File: src/rtl/pll_seq_ctrl.sv
// pll_seq_ctrl: brings the PLL up from power-on, holds system reset until lock is trusted,
// retries on timeout and falls back to bypass once retries are exhausted.
module pll_seq_ctrl #(
    parameter int unsigned PLL_RST_CYCLES = 16,
    parameter int unsigned LOCK_TIMEOUT   = 1200,
    parameter int unsigned STABLE_CYCLES  = 256,
    parameter int unsigned LOCK_FILT      = 4,
    parameter int unsigned MAX_RETRIES    = 3
) (
    input  logic       CLK,
    input  logic       RESETB,
    input  logic       PLL_LOCK,
    output logic       PLL_RESETB,
    output logic       PLL_BYPASS,
    output logic       SYS_RSTN,
    output logic       PLL_READY,
    output logic       FAULT,
    output logic [1:0] RETRY_CNT,
    output logic [2:0] STATE
);
    localparam int unsigned M1   = PLL_RST_CYCLES > LOCK_TIMEOUT ? PLL_RST_CYCLES : LOCK_TIMEOUT;
    localparam int unsigned M2   = STABLE_CYCLES > LOCK_FILT ? STABLE_CYCLES : LOCK_FILT;
    localparam int unsigned MAXP = M1 > M2 ? M1 : M2;
    localparam int unsigned CW   = $clog2(MAXP + 1);

    localparam logic [CW-1:0] RST_LAST  = CW'(PLL_RST_CYCLES - 1);
    localparam logic [CW-1:0] TO_LAST   = CW'(LOCK_TIMEOUT - 1);
    localparam logic [CW-1:0] STB_LAST  = CW'(STABLE_CYCLES - 1);
    localparam logic [CW-1:0] FILT_LAST = CW'(LOCK_FILT - 1);
    localparam logic [1:0]    MAX_R     = 2'(MAX_RETRIES);

    typedef enum logic [2:0] {
        S_RESET_PLL = 3'd0,
        S_WAIT_LOCK = 3'd1,
        S_STABILIZE = 3'd2,
        S_RUN       = 3'd3,
        S_FAULT     = 3'd4
    } state_t;

    state_t        state, nxt;
    logic [CW-1:0] cnt, cnt_nxt;
    logic [1:0]    retry_nxt;
    logic [1:0]    sync;
    logic          lock_s;
    logic          fail;

    assign lock_s    = sync[1];
    assign STATE     = state;

    always_comb begin
        nxt       = state;
        cnt_nxt   = cnt + CW'(1);
        retry_nxt = RETRY_CNT;
        fail      = 1'b0;
        case (state)
            S_RESET_PLL: if (cnt == RST_LAST) begin
                nxt     = S_WAIT_LOCK;
                cnt_nxt = '0;
            end
            S_WAIT_LOCK: if (lock_s) begin
                nxt     = S_STABILIZE;
                cnt_nxt = '0;
            end else if (cnt == TO_LAST) begin
                fail = 1'b1;
            end
            S_STABILIZE: if (!lock_s) begin
                fail = 1'b1;
            end else if (cnt == STB_LAST) begin
                nxt       = S_RUN;
                cnt_nxt   = '0;
                retry_nxt = '0;
            end
            S_RUN: if (lock_s) begin
                cnt_nxt = '0;
            end else if (cnt == FILT_LAST) begin
                nxt     = S_RESET_PLL;
                cnt_nxt = '0;
            end
            S_FAULT: cnt_nxt = cnt;
            default: begin
                nxt       = S_RESET_PLL;
                cnt_nxt   = '0;
                retry_nxt = '0;
            end
        endcase
        // a failed attempt either retries from RESET_PLL or gives up into bypass
        if (fail) begin
            cnt_nxt   = '0;
            nxt       = RETRY_CNT == MAX_R ? S_FAULT : S_RESET_PLL;
            retry_nxt = (RETRY_CNT == MAX_R || &RETRY_CNT) ? RETRY_CNT : RETRY_CNT + 2'd1;
        end
    end

    // outputs are decoded from the next state so they change on the same edge as STATE
    always_ff @(posedge CLK or negedge RESETB) begin
        if (!RESETB) begin
            sync       <= '0;
            state      <= S_RESET_PLL;
            cnt        <= '0;
            RETRY_CNT  <= '0;
            PLL_RESETB <= 1'b0;
            PLL_BYPASS <= 1'b0;
            SYS_RSTN   <= 1'b0;
            PLL_READY  <= 1'b0;
            FAULT      <= 1'b0;
        end else begin
            sync       <= {sync[0], PLL_LOCK};
            state      <= nxt;
            cnt        <= cnt_nxt;
            RETRY_CNT  <= retry_nxt;
            PLL_RESETB <= nxt == S_WAIT_LOCK || nxt == S_STABILIZE || nxt == S_RUN;
            PLL_BYPASS <= nxt == S_FAULT;
            SYS_RSTN   <= nxt == S_RUN || nxt == S_FAULT;
            PLL_READY  <= nxt == S_RUN;
            FAULT      <= nxt == S_FAULT;
        end
    end
endmodule

File: config.mk
export PLATFORM = asap7
export DESIGN_NAME = pll_seq_ctrl
export DESIGN_NICKNAME = d
export VERILOG_FILES = /design/src/rtl/pll_seq_ctrl.sv
export SDC_FILE = /design/constraint.sdc
export NUM_CORES = 1
export LEC_CHECK = 0
export BUFFER_PORTS_ARGS = -buffer_cell BUFx4_ASAP7_75t_R
export CORE_MARGIN = 1.5
export CORE_UTILIZATION = 55
export CORNER = TC
export CTS_CLUSTER_DIAMETER = 40
export DETAILED_ROUTE_END_ITERATION = 8
export GPL_ROUTABILITY_DRIVEN = 1
export GPL_TIMING_DRIVEN = 0
export PLACE_DENSITY = 0.77
export SYNTH_ARGS = -nofsm -noshare
export SYNTH_HDL_FRONTEND = slang
export SYNTH_SLANG_ARGS = --single-unit
File: constraint.sdc
# times in ps, capacitances in fF
create_clock -name CLK -period 373 [get_ports CLK]
set_input_delay 55.95 -clock CLK [delete_from_list [all_inputs] [get_ports CLK]]
set_output_delay 55.95 -clock CLK [all_outputs]
set_load 3 [all_outputs]
## Yosys cells after proc, flatten, opt, wreduce, memory -nomap -nowiden

Cells that the tools add are included.

| storage, ports and cells | value |
|---|---|
| output and inout port bits | 10 |
| register bits after elaboration | 22 |
| logic and storage cells | 62 |

| operators by class | value |
|---|---|
| muxes and demuxes | 26 |
| $add $sub $neg | 2 |
| equality and inequality tests | 18 |
| reduce and logical (&&, ||, !) cells | 8 |

Operators with widths:

| operator | count |
|---|---|
| $mux 11 | 7 |
| $pmux 11 s5 | 1 |
| $mux 3 | 8 |
| $pmux 3 s5 | 1 |
| $eq 3x2->1 const B | 4 |
| $add 11x1->11 const B | 1 |
| $eq 11x11->1 const B | 1 |
| $eq 11x2->1 const B | 1 |
| $eq 11x4->1 const B | 1 |
| $eq 11x8->1 const B | 1 |
| $mux 2 | 4 |
| $eq 3x1->1 const B | 2 |
| $eq 3x3->1 const B | 2 |
| $ne 3x3->1 const B | 2 |
| $logic_or 1x1->1 | 4 |
| $ne 2x2->1 const B | 2 |
| $pmux 2 s2 | 1 |
| $reduce_and 4->1 | 1 |
| $reduce_or 4->1 | 1 |
| $logic_not 3->1 | 1 |
| $mux 1 | 3 |
| $add 2x1->2 const B | 1 |
| $eq 2x2->1 const B | 1 |
| $ne 2x1->1 const B | 1 |
| other kinds (2) | 2 |

## Logic depth before layout (Yosys ltp)

Gate-level depths: netlist (run 1).

| depth | value |
|---|---|
| depth in word-level cells | 8 |
| gate-level depth with buffers | 8 |

## Least setup slack after synthesis (run 1)

Ideal clock, no wire load.

| timing | value |
|---|---|
| kind | register to register |
| start | register cnt[0] |
| end | register cnt[0] |
| buffers on the path | 1 |
| data arrival time | 307.1 ps |
| setup time | 7.7 ps |
| data required time | 365.3 ps |
| setup slack | 58.3 ps |
| cell stages (with the launch flop) | 8 |
| cell sequence | DFFASRHQNx1 -> OR4x1 -> OR5x1 -> OA21x2 -> OR4x1 -> OA21x2 -> BUFx6f -> AND2x4 |

| on the way | value |
|---|---|
| longest elaborated chain between the ends | 5 |
| elaborated cells on any way between the ends | 17 |
| classes of those cells | 1 x add/sub; 5 x eq/ne; 11 x mux |

Ends and longest elaborated chain:

| item | RTL line | source |
|---|---|---|
| start, declared | 41 | `logic [CW-1:0] cnt, cnt_nxt;` |
| start signal, assigned | 109 | `cnt <= cnt_nxt;` |
| $add 11x1->11 (tied with other cells) | 52 | `cnt_nxt = cnt + CW'(1);` |
| $mux 11 (tied with other cells) | 75 | `end else if (cnt == FILT_LAST) begin` |
| $mux 11 (tied with other cells) | 73 | `S_RUN: if (lock_s) begin` |
| $pmux 11 s5 or $pmux 1 s2 (tied branches) | 55 | `case (state)` |
| $mux 11 or $ne 2x2->1 (tied branches) | n/a |  |

Parallel ways exist; a longest one is shown, timed or not.
A chain may end at the register's enable or synchronous reset.

## Worst setup path after layout (run 1)

| timing | value |
|---|---|
| start | register cnt[0] |
| end | register cnt[10] |

The elaborated chain is that of the path after synthesis.

==> results of run 1 <==
[sequential cells by signal (all words and copies together), names as in the netlist]
name,count
cnt,11
RETRY_CNT,2
STATE,2
sync,2
FAULT,1
PLL_READY,1
PLL_RESETB,1
SYS_RSTN,1
[Yosys cell counts, types with 2 or more instances]
| cell | n | area [um2] |
|---|---|---|
| BUFx2_ASAP7_75t_R | 3 | 0.219 |
| INVx1_ASAP7_75t_R | 11 | 0.481 |
| OAI21x1_ASAP7_75t_R | 7 | 0.816 |
| AO21x1_ASAP7_75t_R | 4 | 0.350 |
| AND3x2_ASAP7_75t_R | 5 | 0.510 |
| BUFx6f_ASAP7_75t_R | 2 | 0.292 |
| NAND2x1_ASAP7_75t_R | 5 | 0.437 |
| AND2x2_ASAP7_75t_R | 4 | 0.350 |
| OA211x2_ASAP7_75t_R | 2 | 0.233 |
| NOR2x1_ASAP7_75t_R | 2 | 0.175 |
| XOR2x2_ASAP7_75t_R | 4 | 0.642 |
| AND2x4_ASAP7_75t_R | 5 | 0.729 |
| AND3x1_ASAP7_75t_R | 4 | 0.350 |
| DFFASRHQNx1_ASAP7_75t_R | 21 | 7.96 |
| OA21x2_ASAP7_75t_R | 3 | 0.306 |
| OR3x1_ASAP7_75t_R | 9 | 0.787 |
| OR4x1_ASAP7_75t_R | 3 | 0.306 |
| OR5x1_ASAP7_75t_R | 2 | 0.233 |
| OAI22x1_ASAP7_75t_R | 2 | 0.292 |
[power breakdown]
| group | switching (mW) | leakage [nW] | internal [mW] |
|---|---|---|---|
| Sequential | 0.0200 | 3.25 | 0.0743 |
| Clock | 0.0193 | 0.273 | 0.0110 |
| Combinational | 0.0783 | 12.6 | 0.0915 |
| Total | 0.118 | 16.1 | 0.177 |
[cells by family after synthesis]
logic type	Yosys count	synth area share (%)
AOI/OAI and AO/OA	24	16.5
xor gates and xnor gates	5	4.66
buffers and inverters	17	6.11
and+or+nand+nor	44	26.2
DFF	21	46.3
other	1	0.254
[critical path, cell delays in order (launching register included)]
cell,delay (ps)
DFFASRHQNx1_ASAP7_75t_R,85
OR4x1_ASAP7_75t_R,57
AO21x2_ASAP7_75t_R,42
OR3x1_ASAP7_75t_R,46
OR3x1_ASAP7_75t_R,39
XNOR2x2_ASAP7_75t_R,32
AND2x4_ASAP7_75t_R,18
[layer usage]
metal	GRT usage, %	up-vias	share of wire, %
M7	0	-	0
M6	0	0	0
M5	1.48	0	2.2
M4	0.973	8	5.6
M3	9.22	46	51
M2	10.0	654	40
M1	-	440	-
[metrics by stage]
stage	instances	util (%)	power (mW)	worst slack [ps]
5_1_grt	188	69.1	0.305	30.8
3_5_place_dp	184	68.1	0.266	42.7
6_report	188	69.1	0.294	36.5
4_1_cts	188	69.1	0.296	37.5
3_3_place_gp	184	68.1	0.265	43.0
2_1_floorplan	132	-	0.231	58.3
[final timing paths]
check	startpoint	cells past startpoint	endpoint	slack [ps]
worst max-delay path	cnt[0]	6	cnt[10]	36
worst min-delay path	RESETB	1	cnt[4]	10
worst max register to register	cnt[0]	6	cnt[10]	36
worst min register to register	sync[0]	1	sync[1]	47
max in group asynchronous	RESETB	1	RETRY_CNT[1]	344
min in group CLK	PLL_LOCK	1	sync[0]	12
[area by class of cell]
type	instances	area (um2)	share of cell area [%]
timing repair buffer	12	1.22	5.90
tie	21	0.919	4.43
buffer	5	0.510	2.46
multi-input combinational	73	8.14	39.2
inverter	12	0.539	2.60
clock buffer	4	0.292	1.41
tap	40	1.17	5.62
sequential	21	7.96	38.4
==> flow_metrics.tcl, run 1 <==
set metrics [dict create \
    outcome "finished, final reports clean" \
    worstMarginPinSlew_ps 63.0 \
    die_x_um 8.59 \
    layout_min_cycle_time_ps 337 \
    rsz0062_at_grt "false" \
    final_report_hold_violation_count 0 \
    maxCapViolCount 0 \
    max-clock-path-buffers 2 \
    dominantRegCellSynth "DFFASRHQNx1_ASAP7_75t_R" \
    final_antenna_net_count 0 \
    initial_utilization_pct 57.2 \
    setup_viol 0 \
    hold_slack_ps 10.1 \
    first_pass_iters 2 \
    row_count 20 \
    detailroute.wirelength.m3_um 135 \
    fp.dieArea_um2 73.8 \
    grt_max_degree 22 \
    viasPerCell 6.11 \
    tritoncts_num_sinks 21 \
    yosysSeqAreaShare_pct 46.3 \
    most-common-layout-cells "DFFASRHQNx1_ASAP7_75t_R, TIEHIx1_ASAP7_75t_R, BUFx4_ASAP7_75t_R" \
    dieHeight_um 8.59 \
    tritoncts "built" \
    clkLatencyLatePin_ps 47 \
    detail_route.drc_violations 0 \
    startpoint_class "register" \
    max_freq_mhz 2970 \
    async_flop_share_pct 100 \
    power_per_cell_area_nw_per_um2 14200 \
    cts-htree-levels 1 \
    post_placement_cell_area_um2 20.5 \
    core_region_area_um2 30.0 \
    diodes 0 \
    crit_type "register to register" \
    nFillCells 159 \
    dr_total_vias 1148 \
    grt_overflow 0 \
    totalWireLength_um 267 \
    io_buffers 12 \
    dp_hpwl_um 205 \
    post_syn_area_per_cell_um2 0.153 \
    areaGrowthSynthToFinish_pct 20.7 \
    post_detailed_route_wirelength_per_cell_um 1.42 \
    cts_hold_repair_buffers 0 \
    synth_cell_type_count 33 \
    final_min_period_over_clock_period_pct 90.2 \
    overall_global_routing_resource_usage_pct 4.49 \
    final_max_slew_viol_count 0 \
    drt_iter0_drc 46 \
    cts_made_buffers 3 \
    route.m4.wl_um 15 \
    io_pins 13 \
    min-delay-path-class "input port to async pin" \
    postLayoutCellArea_um2 20.7 \
    cts_root_buf "BUFx2_ASAP7_75t_R" \
    post_synth_inst_count 112 \
    finish.net_count 152 \
    leakage_nw 16.1 \
    synth_seq_cells 21 \
    clock_transition_at_the_registers_of_the_reported_paths_ps 35 \
    grt_pass1_vias 1032 \
    grt_pass1_wl_um 449 \
    ys_warn_count 1 \
    wl_m2_um 108 \
    gp_routability_congestion 0.468 \
    worst_clock_skew_ps 4.20 \
    layout-drive-gt1-share_pct 33.1 \
    crit_path_max_fanout 7 \
    maxSlewHeadroom_pct 80.3 \
    finalSetupTns_ps 0 \
    setup.worst_path.end_class "register" \
    cts.repair_timing.setup_buffer_count 0 \
    post_cts_resized 0 \
    power.ir.vdd_worst_mv 9.44 \
    critical_path_required_ps 404 \
    mappedNetlistArea_um2 17.2 \
    worst-endpoint-arrival_ps 368 \
]
Power figures use the tool's default switching activity.
==> run 2: changes to the inputs <==
--- a/config.mk
+++ b/config.mk
@@ -6,9 +6,9 @@
 export NUM_CORES = 1
 export LEC_CHECK = 0
 export BUFFER_PORTS_ARGS = -buffer_cell BUFx4_ASAP7_75t_R
-export CORE_MARGIN = 1.5
 export CORE_UTILIZATION = 55
 export CORNER = TC
+export CTS_BUF_LIST = BUFx4_ASAP7_75t_R BUFx8_ASAP7_75t_R
 export CTS_CLUSTER_DIAMETER = 40
 export DETAILED_ROUTE_END_ITERATION = 8
 export GPL_ROUTABILITY_DRIVEN = 1
==> run 2 against run 1 <==
  * Routed wire length is 5.6% higher
  * Total power is 3.4% higher
  * Global-route usage increased by 2.0 points
  * Clock-buffer cell count unchanged
  * Final cell count stayed put
  * First-iteration DRC count down 59%
  * Non-clock buffer count unchanged
  * Flip-flop and latch count did not move
  * Via count is 1.8% higher
  * Highest routed layer unchanged
  * Critical endpoint is now cnt[0]
==> flow_metrics.tcl, run 2 (synthesis gave the netlist of run 1 again) <==
set metrics [dict create \
    min-delay-path-class "input port to async pin" \
    top_register "cnt" \
    totalWireLength_um 282 \
    clkLatencyLatePin_ps 53 \
    die_x_um 7.59 \
    grt_overflow 0 \
    worst-endpoint-arrival_ps 388 \
    dieHeight_um 7.59 \
    layout_min_cycle_time_ps 337 \
    rsz0062_at_grt "false" \
    dp_cells 184 \
    grt_max_degree 22 \
    worst_clock_skew_ps 3.16 \
    leakage_nw 16.3 \
    viasPerCell 6.22 \
    areaGrowthSynthToFinish_pct 21.4 \
    grt_busiest_layer "M3" \
    crit_type "register to register" \
    final_antenna_net_count 0 \
    post_detailed_route_wirelength_per_cell_um 1.50 \
    first_pass_iters 3 \
    cts_root_buf "BUFx4_ASAP7_75t_R" \
    fp.dieArea_um2 57.6 \
    io_pins 13 \
    cts_made_buffers 3 \
    core_region_area_um2 30.0 \
    clock_transition_at_the_registers_of_the_reported_paths_ps 23 \
    grt.m2_usage_pct 13.2 \
    post_cts_resized 0 \
    gp_routability_congestion 0.470 \
    final_max_slew_viol_count 0 \
    number_of_flip_flops_in_the_largest_register 11 \
    power.ir.vdd_worst_mv 9.48 \
    dr_total_vias 1169 \
    final-seq-area_um2 7.96 \
    final-instance-count-excl-fill 188 \
    initial_utilization_pct 57.2 \
    grt_pass1_wl_um 490 \
    drt_iter0_drc 19 \
    outcome "finished, final reports clean" \
    nFillCells 158 \
    row_count 20 \
    dp_hpwl_um 217 \
    max_freq_mhz 2970 \
    dp_worst_setup_slack_ps 40.8 \
    maxSlewHeadroom_pct 80.7 \
    multi_input_area_um2 8.14 \
    startpoint_class "register" \
    crit_path_max_fanout 10 \
    finish.net_count 152 \
    cts-htree-levels 1 \
    setup_viol 0 \
    critical_path_required_ps 424 \
    tritoncts "built" \
    power_per_cell_area_nw_per_um2 14600 \
    postLayoutCellArea_um2 20.9 \
    m4_capacity_usage_during_global_routing_pct 1.57 \
    tritoncts_num_sinks 21 \
    final_min_period_over_clock_period_pct 90.4 \
    detail_route.drc_violations 0 \
    grt_use_m3_pct 14.6 \
    grt_pass1_vias 1098 \
    max-clock-path-buffers 2 \
    io_buffers 12 \
    fin_ws_ps 36.0 \
    diodes 0 \
    cts_hold_repair_buffers 0 \
    most-common-layout-cells "DFFASRHQNx1_ASAP7_75t_R, TIEHIx1_ASAP7_75t_R, BUFx4_ASAP7_75t_R" \
    final_report_hold_violation_count 0 \
    layout-drive-gt1-share_pct 33.1 \
    maxCapViolCount 0 \
    cts.repair_timing.setup_buffer_count 0 \
    worstMarginPinSlew_ps 61.8 \
    post_placement_cell_area_um2 20.5 \
    finalSetupTns_ps 0 \
    overall_global_routing_resource_usage_pct 6.54 \
    setup.worst_path.end_class "register" \
]
==> run 2: stage by stage <==
stage	power [mW]	util, %	hold slack [ps]
floorplan	0.231	-	34.8
global placement	0.265	68.1	47.1
detailed placement	0.267	68.1	49.6
CTS	0.306	69.5	6.61
global route	0.315	69.5	6.06
finish	0.304	69.5	5.33
==> run 2: area by class of cell <==
cell class	instances	area share, %
clock buffer	4	1.96
buffer	5	2.45
tie	21	4.40
timing repair buffer	12	5.87
sequential	21	38.2
inverter	12	2.59
tap	40	5.59
multi-input combinational	73	39.0
==> run 2: routing by layer <==
layer / up-vias / wire length, um
M1: 440 / -
M3: 60 / 152
M5: 0 / 8
M4: 10 / 21
M2: 659 / 98
M6: 0 / 0
M7: - / 0
==> run 2: worst paths after layout <==
path / from / end / slack [ps] / cells after the start
worst min-delay path: RESETB / cnt[4] / 5 / 1
worst max-delay path: cnt[0] / cnt[0] / 36 / 7
min in group CLK: PLL_LOCK / sync[0] / 9 / 1
worst min register to register: sync[0] / sync[1] / 49 / 1
max in group asynchronous: RESETB / PLL_READY / 350 / 1
worst max register to register: cnt[0] / cnt[0] / 36 / 7
==> run 2: critical path, stage by stage (launching register included) <==
cell and delay, ps:
DFFASRHQNx1_ASAP7_75t_R 81, OR4x1_ASAP7_75t_R 57, OR5x1_ASAP7_75t_R 62, OA21x2_ASAP7_75t_R 30, OR4x1_ASAP7_75t_R 35, OA21x2_ASAP7_75t_R 21
BUFx6f_ASAP7_75t_R 22, AND2x4_ASAP7_75t_R 22
==> run 2: power by group <==
| part | internal, mW | total [mW] | leakage [nW] | switching [mW] |
|---|---|---|---|---|
| sequential | 0.0746 | 0.0946 | 3.25 | 0.0200 |
| clock | 0.0193 | 0.0393 | 0.477 | 0.0200 |
| combinational | 0.0915 | 0.171 | 12.6 | 0.0790 |
| total | 0.185 | 0.304 | 16.3 | 0.119 |
